[config.mk]
export PLATFORM = ihp-sg13g2
export DESIGN_NAME = bus_slave_regfile
export DESIGN_NICKNAME = d
export VERILOG_FILES = /design/src/rtl/bus_slave_regfile.sv
export SDC_FILE = /design/constraint.sdc
export NUM_CORES = 1
export LEC_CHECK = 0
export BUFFER_PORTS_ARGS = -buffer_cell sg13g2_buf_2
export CORE_MARGIN = 25
export CORE_UTILIZATION = 60
export CTS_CLUSTER_SIZE = 5
export DETAILED_ROUTE_END_ITERATION = 12
export MAX_ROUTING_LAYER = Metal4
export PLACE_DENSITY_LB_ADDON = 0.12
export RECOVER_POWER = 100
export SYNTH_ARGS = -nofsm -noshare
export SYNTH_HDL_FRONTEND = slang
export SYNTH_SLANG_ARGS = --single-unit
[constraint.sdc]
create_clock -name clk -period 1.65 [get_ports clk]
set_input_delay 0.165 -clock clk [delete_from_list [all_inputs] [get_ports clk]]
set_output_delay 0.165 -clock clk [all_outputs]
set_load 0.1 [all_outputs]
[src/rtl/bus_slave_regfile.sv]
// rtl/bus_slave_regfile.sv - wait-state register file slave with a constant ID register at index 0
// Optional error response: define BUS_SLAVE_REGFILE_ERR_EN to drive err on bad accesses.
module bus_slave_regfile #(
   parameter int                ADDR_W      = 16,
   parameter int                DATA_W      = 32,
   parameter int                NUM_REGS    = 16,
   parameter logic [ADDR_W-1:0] BASE_ADDR   = 16'h0010,
   parameter int                WAIT_CYCLES = 1
) (
   input  logic              clk,
   input  logic              reset,
   input  logic              valid,
   input  logic              read,
   input  logic              write,
   input  logic [ADDR_W-1:0] addr,
   input  logic [DATA_W-1:0] write_data,
   output logic              ready,
   output logic [DATA_W-1:0] read_data,
   output logic              err
);

   localparam int                IDX_W     = (NUM_REGS > 1) ? $clog2(NUM_REGS) : 1;
   localparam logic [DATA_W-1:0] ID_VALUE  = DATA_W'(32'h0B05_0001);
   localparam logic [3:0]        WAIT_LOAD = 4'(WAIT_CYCLES);

   typedef enum logic [1:0] {
      ST_IDLE,
      ST_WAIT,
      ST_RESP
   } state_t;

   state_t            r_state;
   state_t            w_next;
   logic [ADDR_W-1:0] r_addr;
   logic [DATA_W-1:0] r_wdata;
   logic              r_rd;
   logic              r_wr;
   logic [3:0]        r_cnt;
   logic [DATA_W-1:0] r_regs [NUM_REGS];

   logic              w_capture;
   logic [ADDR_W-1:0] w_offset;
   logic [ADDR_W-1:0] w_word;
   logic [IDX_W-1:0]  w_idx;
   logic              w_in_range;
   logic              w_wr_ok;
   logic              w_rd_ok;

   assign w_capture  = valid && (read || write);

   // Decode works on the captured address so late bus changes cannot disturb it.
   assign w_offset   = r_addr - BASE_ADDR;
   assign w_word     = w_offset >> 2;
   assign w_idx      = w_word[IDX_W-1:0];
   assign w_in_range = (w_offset[1:0] == 2'b00) && (w_word < ADDR_W'(NUM_REGS));

   // Index 0 is the read-only ID register, so writes to it are quietly discarded.
   assign w_wr_ok    = r_wr && !r_rd && w_in_range && (w_idx != '0);
   assign w_rd_ok    = r_rd && !r_wr && w_in_range;

`ifdef BUS_SLAVE_REGFILE_ERR_EN
   logic w_bad;
   assign w_bad = (r_rd && r_wr) || !w_in_range;
`endif

   // FSM state register.
   always_ff @(posedge clk or negedge reset) begin
      if (!reset) begin
         r_state <= ST_IDLE;
      end else begin
         r_state <= w_next;
      end
   end

   // Next-state logic: optional wait phase, abort when the master withdraws valid.
   always_comb begin
      w_next = r_state;
      case (r_state)
         ST_IDLE: begin
            if (w_capture) begin
               w_next = (WAIT_CYCLES > 0) ? ST_WAIT : ST_RESP;
            end
         end
         ST_WAIT: begin
            if (!valid) begin
               w_next = ST_IDLE;
            end else if (r_cnt <= 4'd1) begin
               w_next = ST_RESP;
            end
         end
         ST_RESP: w_next = ST_IDLE;
         default: w_next = ST_IDLE;
      endcase
   end

   // Request capture in IDLE and wait-state down-counter.
   always_ff @(posedge clk or negedge reset) begin
      if (!reset) begin
         r_addr  <= '0;
         r_wdata <= '0;
         r_rd    <= 1'b0;
         r_wr    <= 1'b0;
         r_cnt   <= 4'd0;
      end else begin
         case (r_state)
            ST_IDLE: begin
               if (w_capture) begin
                  r_addr  <= addr;
                  r_wdata <= write_data;
                  r_rd    <= read;
                  r_wr    <= write;
                  r_cnt   <= WAIT_LOAD;
               end
            end
            ST_WAIT: begin
               if (r_cnt != 4'd0) begin
                  r_cnt <= r_cnt - 4'd1;
               end
            end
            default: r_cnt <= 4'd0;
         endcase
      end
   end

   // Register storage: a write commits on the edge that closes the response cycle.
   always_ff @(posedge clk or negedge reset) begin
      if (!reset) begin
         for (int i = 0; i < NUM_REGS; i++) begin
            r_regs[i] <= '0;
         end
      end else if ((r_state == ST_RESP) && w_wr_ok) begin
         r_regs[w_idx] <= r_wdata;
      end
   end

   // Response outputs are valid only in RESP and zero everywhere else.
   always_comb begin
      ready     = 1'b0;
      read_data = '0;
      err       = 1'b0;
      if (r_state == ST_RESP) begin
         ready = 1'b1;
         if (w_rd_ok) begin
            read_data = (w_idx == '0) ? ID_VALUE : r_regs[w_idx];
         end
`ifdef BUS_SLAVE_REGFILE_ERR_EN
         err = w_bad;
`endif
      end
   end

endmodule

==> results.txt, run 1 <==
The flow ran to the end, but the final reports show violations. The final reports fail on fanout limit, setup timing. The number of antenna violations at the first check in global routing is 0. The tightest min-delay check is of the input port to asynchronous set/reset pin type. The worst setup slack for register-to-register paths is -0.12 ns. Adding up every negative setup slack in the final design gives -29.98 ns. The slew at the pin closest to its max-slew limit is 0.438 ns. The maximum root-to-sink buffer count is 3. The floorplan step set the die width to 327 um. The largest total area in the synthesized netlist belongs to sg13g2_dfrbpq_1. The first detailed-routing pass ran for 5 iterations. The count of input and output buffers came out at 85. The clock latency reported for the late side of the worst-skew pair came out at 0.43 ns. After layout, the minimum clock period comes to 2.04 ns. The global-route congestion overflow total came out at 0. The via count came out at 15600.

The pin count of the biggest net entering global routing is 17. The count of final hold-check violations came out at 0. From bottom edge to top edge, the die measures 327 um. The element type at the critical path start is a register. Summed over all nets, the half-perimeter wirelength after detailed placement is 60500 um. The instance count of the mapped netlist came out at 1673. The reg-to-reg endpoint is r_regs[246]$_DFFE_PN0P_.

The commonest cells after synthesis are sg13g2_mux2_1 (599), sg13g2_dfrbpq_1 (536), sg13g2_buf_1 (95), sg13g2_mux4_1 (91), sg13g2_o21ai_1 (43). The worst setup path is captured at an output pin. The number of global-route vias before repair came out at 17000.

The worst ir drop on vdd is 12700 uV. The number of nets in the synthesized netlist is 1726. The number of synthesized register bits came out at 536. The synthesis-to-finish area growth is 29.5%.

The CTS buffer count is 125. For this design the static power due to leakage is 1680 nW. The H-tree was split into 4 levels. The I/O pin total is 87. Across the run, the number of max-cap violations was 0.

Timing analysis after detailed placement gives a worst setup slack of -0.0380 ns. The maximum net fanout on the critical path came out at 3. After detailed routing, the number of vias per cell comes to 7.06. The share of Yosys cell area claimed by the top area cell type came out at 57.1%. The share of final-layout standard cells stronger than drive strength 1 is 21.9%. Setup repair after global routing could not meet its margin everywhere.

The synthesized cell area came out at 46000 um^2. The CTS tree is built. The post-synthesis cell type count came out at 33.

0 antenna diodes ended up in the layout. Counting cells, the worst reg-to-reg path comes to 9. The root cell of the clock tree is sg13g2_buf_8.

The critical path class is register to output pin. The total number of nets in the final design came out at 2257. The clock transition time at the flip-flop clock pins of the worst setup and hold paths came out at 0.02 ns. The tapcell count came out at 0. The post-layout utilization of the core is 79.3%. The number of cells in the design after placement is 1953. The full die area is 107000 um^2. Routability-driven placement finished with a final weighted congestion of 0.594. The total number of yosys warnings came out at 1. The routed design has 88900 um of wire. The power per standard cell area is 637 nW/um^2. The worst-case headroom to the max-slew limit came out at 82.5%.

The first global-routing pass estimated 132000 um of wire. The TritonCTS sink count is 536. Across all setup checks in the final design, the least slack found is -0.386 ns. The number of max-fanout violations in the final report was 1. At the worst endpoint, the arrival time is 1.87 ns.

The most used flip-flop cell after synthesis is sg13g2_dfrbpq_1. The mean cell area of the mapped netlist came out at 27.5 um^2. The worst clock skew on the final layout came out at 0.00976 ns. The number of pins exceeding their max-slew limit in the final report came out at 0. The remaining antenna violation count after routing came out at 0.

Global routing consumed, over all layers together, 14.5% of the routing resources. Setup violations remaining at the end of the flow were counted as 342. The violation count after the first detailed-routing iteration is 848. Row generation in the floorplan step produced 72 rows. The sequential share of the synthesized area came out at 57.1%. The final clock period utilization by the worst path is 123%. The total area inside the core boundary comes to 75100 um^2. In this run the critical register-to-register path is launched from r_addr[8]$_DFFE_PN0P_. For this run, design rule violations remaining after detail routing come to 0. Sorting the synthesized cells by area gives the leading types as sg13g2_dfrbpq_1 (57%), sg13g2_mux2_1 (24%), sg13g2_mux4_1 (7.5%).

The initial core utilization is 61.2%. The data required time at the worst endpoint is 1.48 ns. The final non-filler cell total is 2208.

Among all cell types in the netlist, the one instantiated most often is sg13g2_mux2_1. The detail-routed net length per standard cell is 40.3 um. The achievable clock frequency is 0.491 GHz.
-- report_power, final --
| group | switching [mW] | total [mW] | internal, mW |
|---|---|---|---|
| Combinational | 1.65 | 3.85 | 2.20 |
| Sequential | 0.187 | 18.1 | 17.9 |
| Clock | 4.62 | 15.9 | 11.3 |
| Total | 6.46 | 37.9 | 31.4 |
-- routing by layer --
metal   wire (um)  GRT usage (%)  vias to the layer above
Metal4       1760          0.245                        0
Metal2      48400           25.9                     7638
Metal3      38700           16.7                      265
Metal5          0              -                        -
Metal1          -              -                     7685
-- metrics by stage --
step                area [um^2]  hold slack [ns]  power, mW
global placement          49900            0.307       21.6
floorplan                 46000            0.262       20.5
finish                    59500            0.253       37.9
detailed placement        49900            0.307       21.6
global route              59500            0.234       38.7
CTS                       57700            0.160       37.7
-- placed cells by master, fill, tap and decap left out, drive strengths merged --
cell and count:
nor4 8, nor2b 16, mux2 599, nor3 4, nor2 42, dfrbpq 536, inv 3, a21oi 33
nand2b 16, nand3 4, and2 6, or2 2, dlygate4sd3 51, nand2 30, a221oi 6, a22oi 29
nand4 1, mux4 91, a21o 1, nand3b 2, buf 680, or3 3, o21ai 43, tielo 1
or4 1
-- worst max-delay path, cell delays in order, from the launching register on --
cell and delay (ns):
sg13g2_dfrbpq_2 0.18, sg13g2_nor4_2 0.21, sg13g2_nand2_2 0.13, sg13g2_or3_1 0.18
sg13g2_or2_1 0.16, sg13g2_buf_8 0.11, sg13g2_buf_4 0.08, sg13g2_o21ai_1 0.23
sg13g2_buf_16 0.16
-- cell families after synthesis --
| kind of cell | share of synthesized area, % |
|---|---|
| muxes | 31.2 |
| buffers and inverters | 6.63 |
| DFF | 57.1 |
| and+or+nand+nor | 2.68 |
| AOI/OAI and AO/OA | 2.40 |
| other | 0.0158 |
-- sequential cells by signal (all words and copies together), names as in the netlist --
name,flops
r_addr,16
r_cnt,4
r_rd,1
r_regs,480
r_state,2
r_wdata,32
r_wr,1
-- how the worst max path moves through the flow --
stage | from | end | slack (ns) | cells past startpoint
after floorplan | r_state[1]$_DFFE_PN0P_ | read_data[10] | -0.56 | 9
after CTS | r_addr[14]$_DFFE_PN0P_ | read_data[5] | -0.37 | 7
after global placement | r_addr[9]$_DFFE_PN0P_ | r_regs[207]$_DFFE_PN0P_ | -0.01 | 8
after detailed placement | r_addr[9]$_DFFE_PN0P_ | r_regs[211]$_DFFE_PN0P_ | -0.04 | 8
after global routing | r_addr[13]$_DFFE_PN0P_ | read_data[8] | -0.51 | 8
final | r_addr[8]$_DFFE_PN0P_ | read_data[30] | -0.39 | 8
-- layout make-up --
class / count / area [um^2]
sequential: 536 / 26300
fill: 2283 / 15600
tie: 1 / 7.26
clock buffer: 130 / 5850
multi-input combinational: 937 / 16800
timing repair buffer: 601 / 10600
clock inverter: 1 / 5.44
inverter: 2 / 10.9
-- what timing repair did --
item                                   CTS  global route
cloned                                   0             0
setup endpoints to repair               98           496
endpoints found under the hold margin   52             0
resized for setup                      101           129
pin swaps                               16            29
hold buffers                            51             0
setup buffers                           30            55
Note: power is estimated with default switching activity, not from simulation.
==> run 2: changes to the inputs <==
- clock period: 1.65 -> 2.6 ns (I/O delays scaled with it)
==> run 2 against run 1 <==
The run ends with fanout limit unresolved; core utilization fell by 8.8 points; sequential share of layout area rose by 5.5 points; clock skew rose by 0.0037 ns; register-to-register slack improved by 0.24 ns; first-iteration DRC count fell by 9.8%; combinational power fell by 49%; global-route usage fell by 0.37 points; routed wire length fell by 5.6%; critical endpoint is now r_regs[331]$_DFFE_PN0P_.
==> results.txt, run 2 (synthesis results as in run 1) <==
The number of H-tree levels is 4 (unchanged). The count of final hold-check violations came out at 0 (unchanged). The overall power after layout is 23.5 mW (-38%). The floorplan row count came out at 72 (unchanged). The number of pins exceeding their max-slew limit in the final report was 0 (unchanged).

The achievable clock frequency is 0.404 GHz. The via-per-instance ratio came out at 7.22 (+2.3%). The kind of capture point of the worst setup path is a register. The number of endpoints failing setup at the final stage is 0 (-100%). The sum of negative setup slack is 0 ns (+29.98 ns). The power per standard cell area is 445 nW/um^2 (-30%). The final non-filler cell total came out at 2052 (-7.1%). The number of global-route vias before repair is 16600 (-2.8%). The cell leakage power is 1870 nW (+11%).

The CTS buffer count is 125 (unchanged). The worst clock skew on the final layout came out at 0.0135 ns (+0.00370 ns). The via count came out at 14800 (-4.9%).

The clock network power share came out at 42.8% (+0.8 points). The count of input and output buffers came out at 85 (unchanged). In the layout the commonest cells are sg13g2_mux2_1 (599), sg13g2_dfrbpq_1 (536), sg13g2_buf_1 (299). The largest registers in the layout are r_regs x480, r_wdata x32, r_addr x16.

The combinational power share is 8.4% (-1.8 points). The pin count of the biggest net entering global routing is 17 (unchanged). The checks that failed: fanout limit. The internal power summed over all cells was 19.6 mW (-38%).

The final-layout worst hold slack is 0.0409 ns (-0.212 ns). The full die area came out at 107000 um^2 (unchanged). The most common cell after layout, fill and taps aside is sg13g2_mux2_1.

The minimum clock period after layout came out at 2.48 ns. The share of final-layout standard cells stronger than drive strength 1 is 12.4% (-9.4 points). The antenna cell count is 0 (unchanged). The switching power share of the total came out at 16.8% (-0.25 points). The detail-routed net length per standard cell is 40.9 um (+1.6%). The final clock period utilization by the worst path came out at 95.2%. The number of antenna violations at the first check in global routing was 0 (unchanged). The remaining routing DRC violations is 0 (unchanged).

The floorplan core area came to 75100 um^2 (unchanged). The worst ir drop on vdd came out at 7410 uV (-42%). Setup repair after global routing left no endpoint under its margin. The worst slack at placement came out at 0.346 ns (+0.384 ns). The total track usage was 14.1% (-0.37 points). The number of inserted filler cells in the final layout is 2873 (+26%). The maximum root-to-sink buffer count is 3 (unchanged). The initial core utilization came out at 61.2% (unchanged). The clock latency reported for the late side of the worst-skew pair is 0.43 ns (about the same).

The count of maximum capacitance violations is 0 (unchanged). The chip width came out at 327 um (unchanged). The maximum net fanout on the critical path is 8 (+5).

The synthesis-to-finish area growth came out at 15.1%. The net switching power came out at 3.95 mW (-39%). TritonCTS built the clock tree.

The die outline height is 327 um (unchanged). The type of the tightest min-delay check is input port to register. The I/O pin total is 87 (unchanged). The element type at the critical path start is a register. The global-route congestion overflow total came out at 0 (unchanged). The number of cells in the design after placement came out at 1889 (-3.3%). The slew at the pin closest to its max-slew limit came to 0.677 ns (+0.239 ns).

The register with the most flip-flops in the final layout is r_regs. The clock transition time at the flip-flop clock pins of the worst setup and hold paths came out at 0.02 ns (about the same). The data required time at the worst endpoint was 2.90 ns (+1.42 ns). The half-perimeter wire length after detailed placement is 60200 um (-0.52%). In this run the most critical hold path is launched from write_data[27]. The least setup slack across all paths after layout is 0.125 ns (+0.511 ns). The flip-flop count of the largest register after layout came out at 480 (unchanged).

The cell sitting at the root of the clock tree is a sg13g2_buf_8. The worst setup slack for register-to-register paths is 0.12 ns (+0.24 ns). The remaining antenna violation count after routing was 0 (unchanged). The global-route wire length before repair is 128000 um (-2.9%).

The global placer's final weighted congestion came out at 0.593 (-0.27%). The run finished, with violations left. In this run the critical register-to-register path is launched from r_state[1]$_DFFE_PN0P_. The TritonCTS sink count came to 536 (unchanged). The worst-case headroom to the max-slew limit came out at 73.0% (-9.5 points). The arrival time of data at the critical path endpoint is 2.77 ns (+0.90 ns).

The violation count after the first detailed-routing iteration came out at 765 (-9.8%). The critical path class is register to register. The worst setup path startpoint is r_state[1]$_DFFE_PN0P_. The number of detailed-route iterations in the first pass is 4 (-1).

The number of max-fanout violations in the final report came out at 1 (unchanged). The tapcell count is 0 (unchanged). The total number of nets in the final design is 2101 (-6.9%). The wire length after detailed routing was 84000 um (-5.6%). The proportion of power drawn by flip-flops and latches came out at 48.8% (+1.0 points).
[run 2: changes by cell type in the layout (fill, tap and decap cells not counted), sizes merged]
cell	previous run	this run
dlygate4sd3	51	31
buf	680	544
[run 2: area by class of cell]
class                           instances  area, um^2  share of cell area, %
Timing Repair Buffer                  445        4150                   7.85
Clock inverter                          1        5.44                 0.0103
Multi-Input combinational cell        937       16600                   31.4
Clock buffer                          130        5850                   11.1
Inverter                                2        10.9                 0.0206
Sequential cell                       536       26300                   49.6
Tie cell                                1        7.26                 0.0137
[run 2: what timing repair did]
| item | CTS | global route |
|---|---|---|
| hold buffers | 22 | 9 |
| gates cloned | 0 | 0 |
| endpoints found under the setup margin | 20 | 24 |
| setup buffers | 0 | 1 |
| endpoints found under the hold margin | 22 | 9 |
| resized for setup | 1 | 14 |
| pin swaps | 0 | 2 |
[run 2: final timing paths]
| path | to | depth (start not counted) |
|---|---|---|
| max | r_regs[331]$_DFFE_PN0P_ | 7 |
| min | r_wdata[27]$_DFFE_PN0P_ | 2 |
| max reg2reg | r_regs[331]$_DFFE_PN0P_ | 7 |
| min reg2reg | r_regs[211]$_DFFE_PN0P_ | 1 |
| max in group asynchronous | r_regs[184]$_DFFE_PN0P_ | 5 |
| min in group asynchronous | r_wdata[15]$_DFFE_PN0P_ | 1 |
[run 2: stage by stage]
stage	utilization, %	area (um^2)
3_5_place_dp	62.2	46800
6_report	70.4	52900
4_1_cts	70.5	53000
3_3_place_gp	62.2	46800
2_1_floorplan	-	46000
5_1_grt	70.4	52900
[run 2: power by group through the flow]
| stage | logic (mW) | clock network, mW | registers, mW |
|---|---|---|---|
| global placement | 1.93 | 0 | 11.5 |
| floorplan | 1.49 | 0 | 11.5 |
| detailed placement | 1.95 | 0 | 11.6 |
| CTS | 1.98 | 10.1 | 11.5 |
| finish | 1.98 | 10.1 | 11.5 |
| global route | 2.10 | 10.4 | 11.5 |
[run 2: critical path: stages, from the launching register on]
cell	delay, ns
sg13g2_dfrbpq_1	0.25
sg13g2_nor2b_1	0.20
sg13g2_nand4_1	0.35
sg13g2_nor4_1	0.34
sg13g2_nor2b_2	0.43
sg13g2_buf_1	0.37
sg13g2_buf_2	0.22
sg13g2_mux2_1	0.19
[run 2: routing by layer]
layer	GRT usage (%)	wire (um)	up-vias	part of all wire, %
Metal5	-	0	-	0
Metal4	0.0474	1390	0	1.7
Metal3	17.0	38600	200	46
Metal2	24.4	44000	7256	52
Metal1	-	-	7362	-
==> run 3: changes to the inputs <==
- CORE_UTILIZATION: 60 -> 55
- clock period: 2.6 -> 2.2 ns (I/O delays scaled with it)
==> run 3 against run 2 <==
The flow still finishes with violations (fanout limit); setup slack worse by 0.036 ns; clock power is 19% higher; maximum frequency is 17% higher; critical path depth is 1 higher; routed wire length is 1.4% higher; non-clock buffer count is 15 higher; worst hold slack better by 0.024 ns; cell area is 1.9% higher; clock skew is 0.0072 ns higher; first-iteration DRC count is 12% lower; cell count is 0.73% higher; total power is 19% higher; critical endpoint is now r_regs[267]$_DFFE_PN0P_.
==> results.txt, run 3 (synthesis results as in run 1) <==
The flow ran to the end, but the final reports show violations. The largest stage delay on the critical path came out at 0.32 ns (-0.11 ns). The final reports fail on fanout limit. The proportion of power drawn by flip-flops and latches was 48.7% (about the same). The total number of nets in the final design is 2116 (+0.71%). The via count came out at 14700 (-0.50%). The I/O pin total is 87 (unchanged). The register with the most flip-flops in the final layout is r_regs.

STA classifies the critical path startpoint as a register. The number of antenna violations at the first check in global routing came out at 0 (unchanged). The clock network power share came to 42.8% (about the same). TritonCTS built the clock tree. The worst-case headroom to the max-slew limit came out at 82.6% (+9.6 points). Setup repair after global routing could not meet its margin everywhere. The global-route congestion overflow total came out at 0 (unchanged). The worst ir drop on vdd is 12700 uV (+72%). The number of H-tree levels is 4 (unchanged). The minimum clock period after layout came to 2.11 ns (-0.364 ns). The number of max-fanout violations in the final report came to 1 (unchanged). The remaining antenna violation count after routing is 0 (unchanged). The number of global-route vias before repair is 16400 (-0.78%). The number of endpoints failing setup at the final stage came out at 0 (unchanged). The slew at the pin closest to its max-slew limit came out at 0.436 ns (-0.241 ns). The library cells used most frequently in the layout, excluding fill and tap cells, are sg13g2_mux2_1 (599), sg13g2_dfrbpq_1 (529), sg13g2_buf_1 (284).

The total placed instance area came to 47600 um^2 (+1.8%). The least setup slack across all paths after layout is 0.0886 ns (-0.0364 ns). The number of cells in the design after placement came out at 1896 (+0.37%). The count of maximum capacitance violations is 0 (unchanged). The flip-flop count of the largest register after layout was 480 (unchanged). The clock latency reported for the late side of the worst-skew pair was 0.35 ns (-0.08 ns). The total track usage is 13.2% (-0.89 points). The antenna cell count came out at 0 (unchanged). The violation count after the first detailed-routing iteration was 672 (-12%). The number of detailed-route iterations in the first pass is 4 (unchanged). The floorplan core area came to 82900 um^2 (+10%). The CTS buffer count came out at 125 (unchanged). The post-route standard cell area excluding fillers is 53900 um^2 (+1.9%). The number of pins exceeding their max-slew limit in the final report is 0 (unchanged). The kind of capture point of the worst setup path is a register. The internal power summed over all cells came out at 23.2 mW (+19%). The critical path class is register to register.

The switching power share of the total is 16.9% (+0.085 points). The maximum root-to-sink buffer count came out at 3 (unchanged). The final non-filler cell total came out at 2067 (+0.73%). The maximum net fanout on the critical path was 8 (unchanged).

The via-per-instance ratio is 7.13 (-1.2%). The area used by sequential logic in the layout is 26300 um^2 (about the same). The half-perimeter wire length after detailed placement is 60300 um (+0.28%).

The post-layout utilization of the core is 65.0% (-5.4 points). The count of input and output buffers is 85 (unchanged). The remaining routing DRC violations came to 0 (unchanged). The full die area came to 115000 um^2 (+7.7%).

The chip width is 339 um (+3.8%). The data required time at the worst endpoint came out at 2.43 ns (-0.47 ns). The die outline height came to 339 um (+3.8%). The number of inserted filler cells in the final layout came out at 3480 (+21%). The pin count of the biggest net entering global routing came out at 17 (unchanged).

In the final layout, the registers with the most flip-flops are r_regs x480, r_wdata x32, r_addr x16. The final-layout worst hold slack is 0.0647 ns (+0.0237 ns). The path class of the tightest hold or removal check is input port to register. The cell leakage power is 2310 nW (+24%). The initial core utilization came out at 55.5% (-5.7 points).

The area of combinational cells with multiple inputs came out at 16700 um^2 (+0.38%). The final clock period utilization by the worst path is 96.0% (+0.78 points). The net switching power is 4.72 mW (+19%). The clock transition time at the flip-flop clock pins of the worst setup and hold paths is 0.02 ns (about the same).

The floorplan row count was 76 (+5.6%). The global-route wire length before repair came out at 128000 um (about the same). The detail-routed net length per standard cell is 41.2 um (+0.63%). The critical path goes through nor2b_2 > buf_1 > nand4_1 > nor4_2 > nor2b_2 > buf_1 > buf_8 > mux2_1. The combinational power share is 8.5% (about the same). The highest-delay cell along the critical path is sg13g2_buf_1. The synthesis-to-finish area growth is 17.2%. The achievable clock frequency came to 0.474 GHz (+17%). The tree is rooted in a sg13g2_buf_16. The power per standard cell area is 518 nW/um^2 (+17%). The arrival time of data at the critical path endpoint came out at 2.34 ns (-0.43 ns). The global placer's final weighted congestion came out at 0.582 (-1.9%).

The tapcell count came out at 0 (unchanged). The share of final-layout standard cells stronger than drive strength 1 came out at 14.8% (+2.3 points). The wire length after detailed routing came out at 85100 um (+1.4%). The library cell used most frequently in the layout, excluding fill and tap cells, is sg13g2_mux2_1. The TritonCTS sink count is 536 (unchanged). The worst clock skew on the final layout came out at 0.0206 ns (+0.00716 ns).

The count of final hold-check violations came out at 0 (unchanged). The worst slack at placement came out at 0.231 ns (-0.115 ns).
run 3: cell types whose count changed in the layout (fill, tap and decap cells not counted), moves of 4 or more:
cell	delta
sg13g2_buf_1	-15
sg13g2_buf_16	+20
sg13g2_buf_2	+6
sg13g2_buf_4	+5
sg13g2_dfrbpq_1	-7
sg13g2_dfrbpq_2	+7
sg13g2_nor2b_1	-4
sg13g2_nor2b_2	+4
run 3: layer usage:
layer / up-vias / wire (um) / GRT usage, % / part of all wire [%]
Metal1: 7388 / - / - / -
Metal2: 7171 / 43800 / 22.5 / 51
Metal3: 185 / 40000 / 16.2 / 47
Metal4: 0 / 1370 / 0.171 / 1.6
Metal5: - / 0 / - / 0
run 3: area by class of cell:
class,count,share of cell area (%)
Clock inverter,1,0.0101
Sequential cell,536,48.7
Inverter,2,0.0202
Tie cell,1,0.0135
Multi-Input combinational cell,937,31.0
Timing Repair Buffer,460,9.37
Clock buffer,130,10.9
run 3: worst max-delay path: cells and delay by family, from the launching register on:
kind          cells  cell delay (ns)
buf+inv           3             0.61
mux               1             0.17
simple gates      4             0.98
flops             1             0.22
run 3: path summary, 6_finish.rpt:
| path | start | end | slack (ns) | depth (start not counted) |
|---|---|---|---|---|
| max reg2reg | r_state[1]$_DFFE_PN0P_ | r_regs[267]$_DFFE_PN0P_ | 0.09 | 8 |
| max | r_state[1]$_DFFE_PN0P_ | r_regs[267]$_DFFE_PN0P_ | 0.09 | 8 |
| min in group asynchronous | reset | r_regs[369]$_DFFE_PN0P_ | 0.45 | 2 |
| min | write_data[13] | r_wdata[13]$_DFFE_PN0P_ | 0.06 | 2 |
| max in group asynchronous | reset | r_regs[251]$_DFFE_PN0P_ | 0.90 | 5 |
| min reg2reg | r_state[1]$_DFFE_PN0P_ | r_state[0]$_DFFE_PN0P_ | 0.30 | 1 |
run 3: power by group through the flow:
| stage | registers, mW | logic [mW] | clock network [mW] |
|---|---|---|---|
| 6_report | 13.6 | 2.37 | 12.0 |
| 5_1_grt | 13.6 | 2.52 | 12.4 |
| 4_1_cts | 13.6 | 2.34 | 12.0 |
| 3_5_place_dp | 13.7 | 2.32 | 0 |
| 3_3_place_gp | 13.7 | 2.31 | 0 |
| 2_1_floorplan | 13.6 | 1.76 | 0 |
run 3: stage by stage:
stage / setup TNS [ns] / total power [mW]
floorplan: -1.21 / 15.3
global placement: 0 / 16.0
detailed placement: 0 / 16.0
CTS: -0.0174 / 27.9
global route: -0.842 / 28.5
finish: 0 / 27.9
run 3: repair_timing:
item | in CTS | in global routing
setup endpoints to repair | 31 | 32
cloned | 0 | 0
setup buffers | 1 | 11
gates resized for setup | 26 | 24
hold endpoints to repair | 1 | 27
hold buffers | 1 | 27
pin swaps | 4 | 15
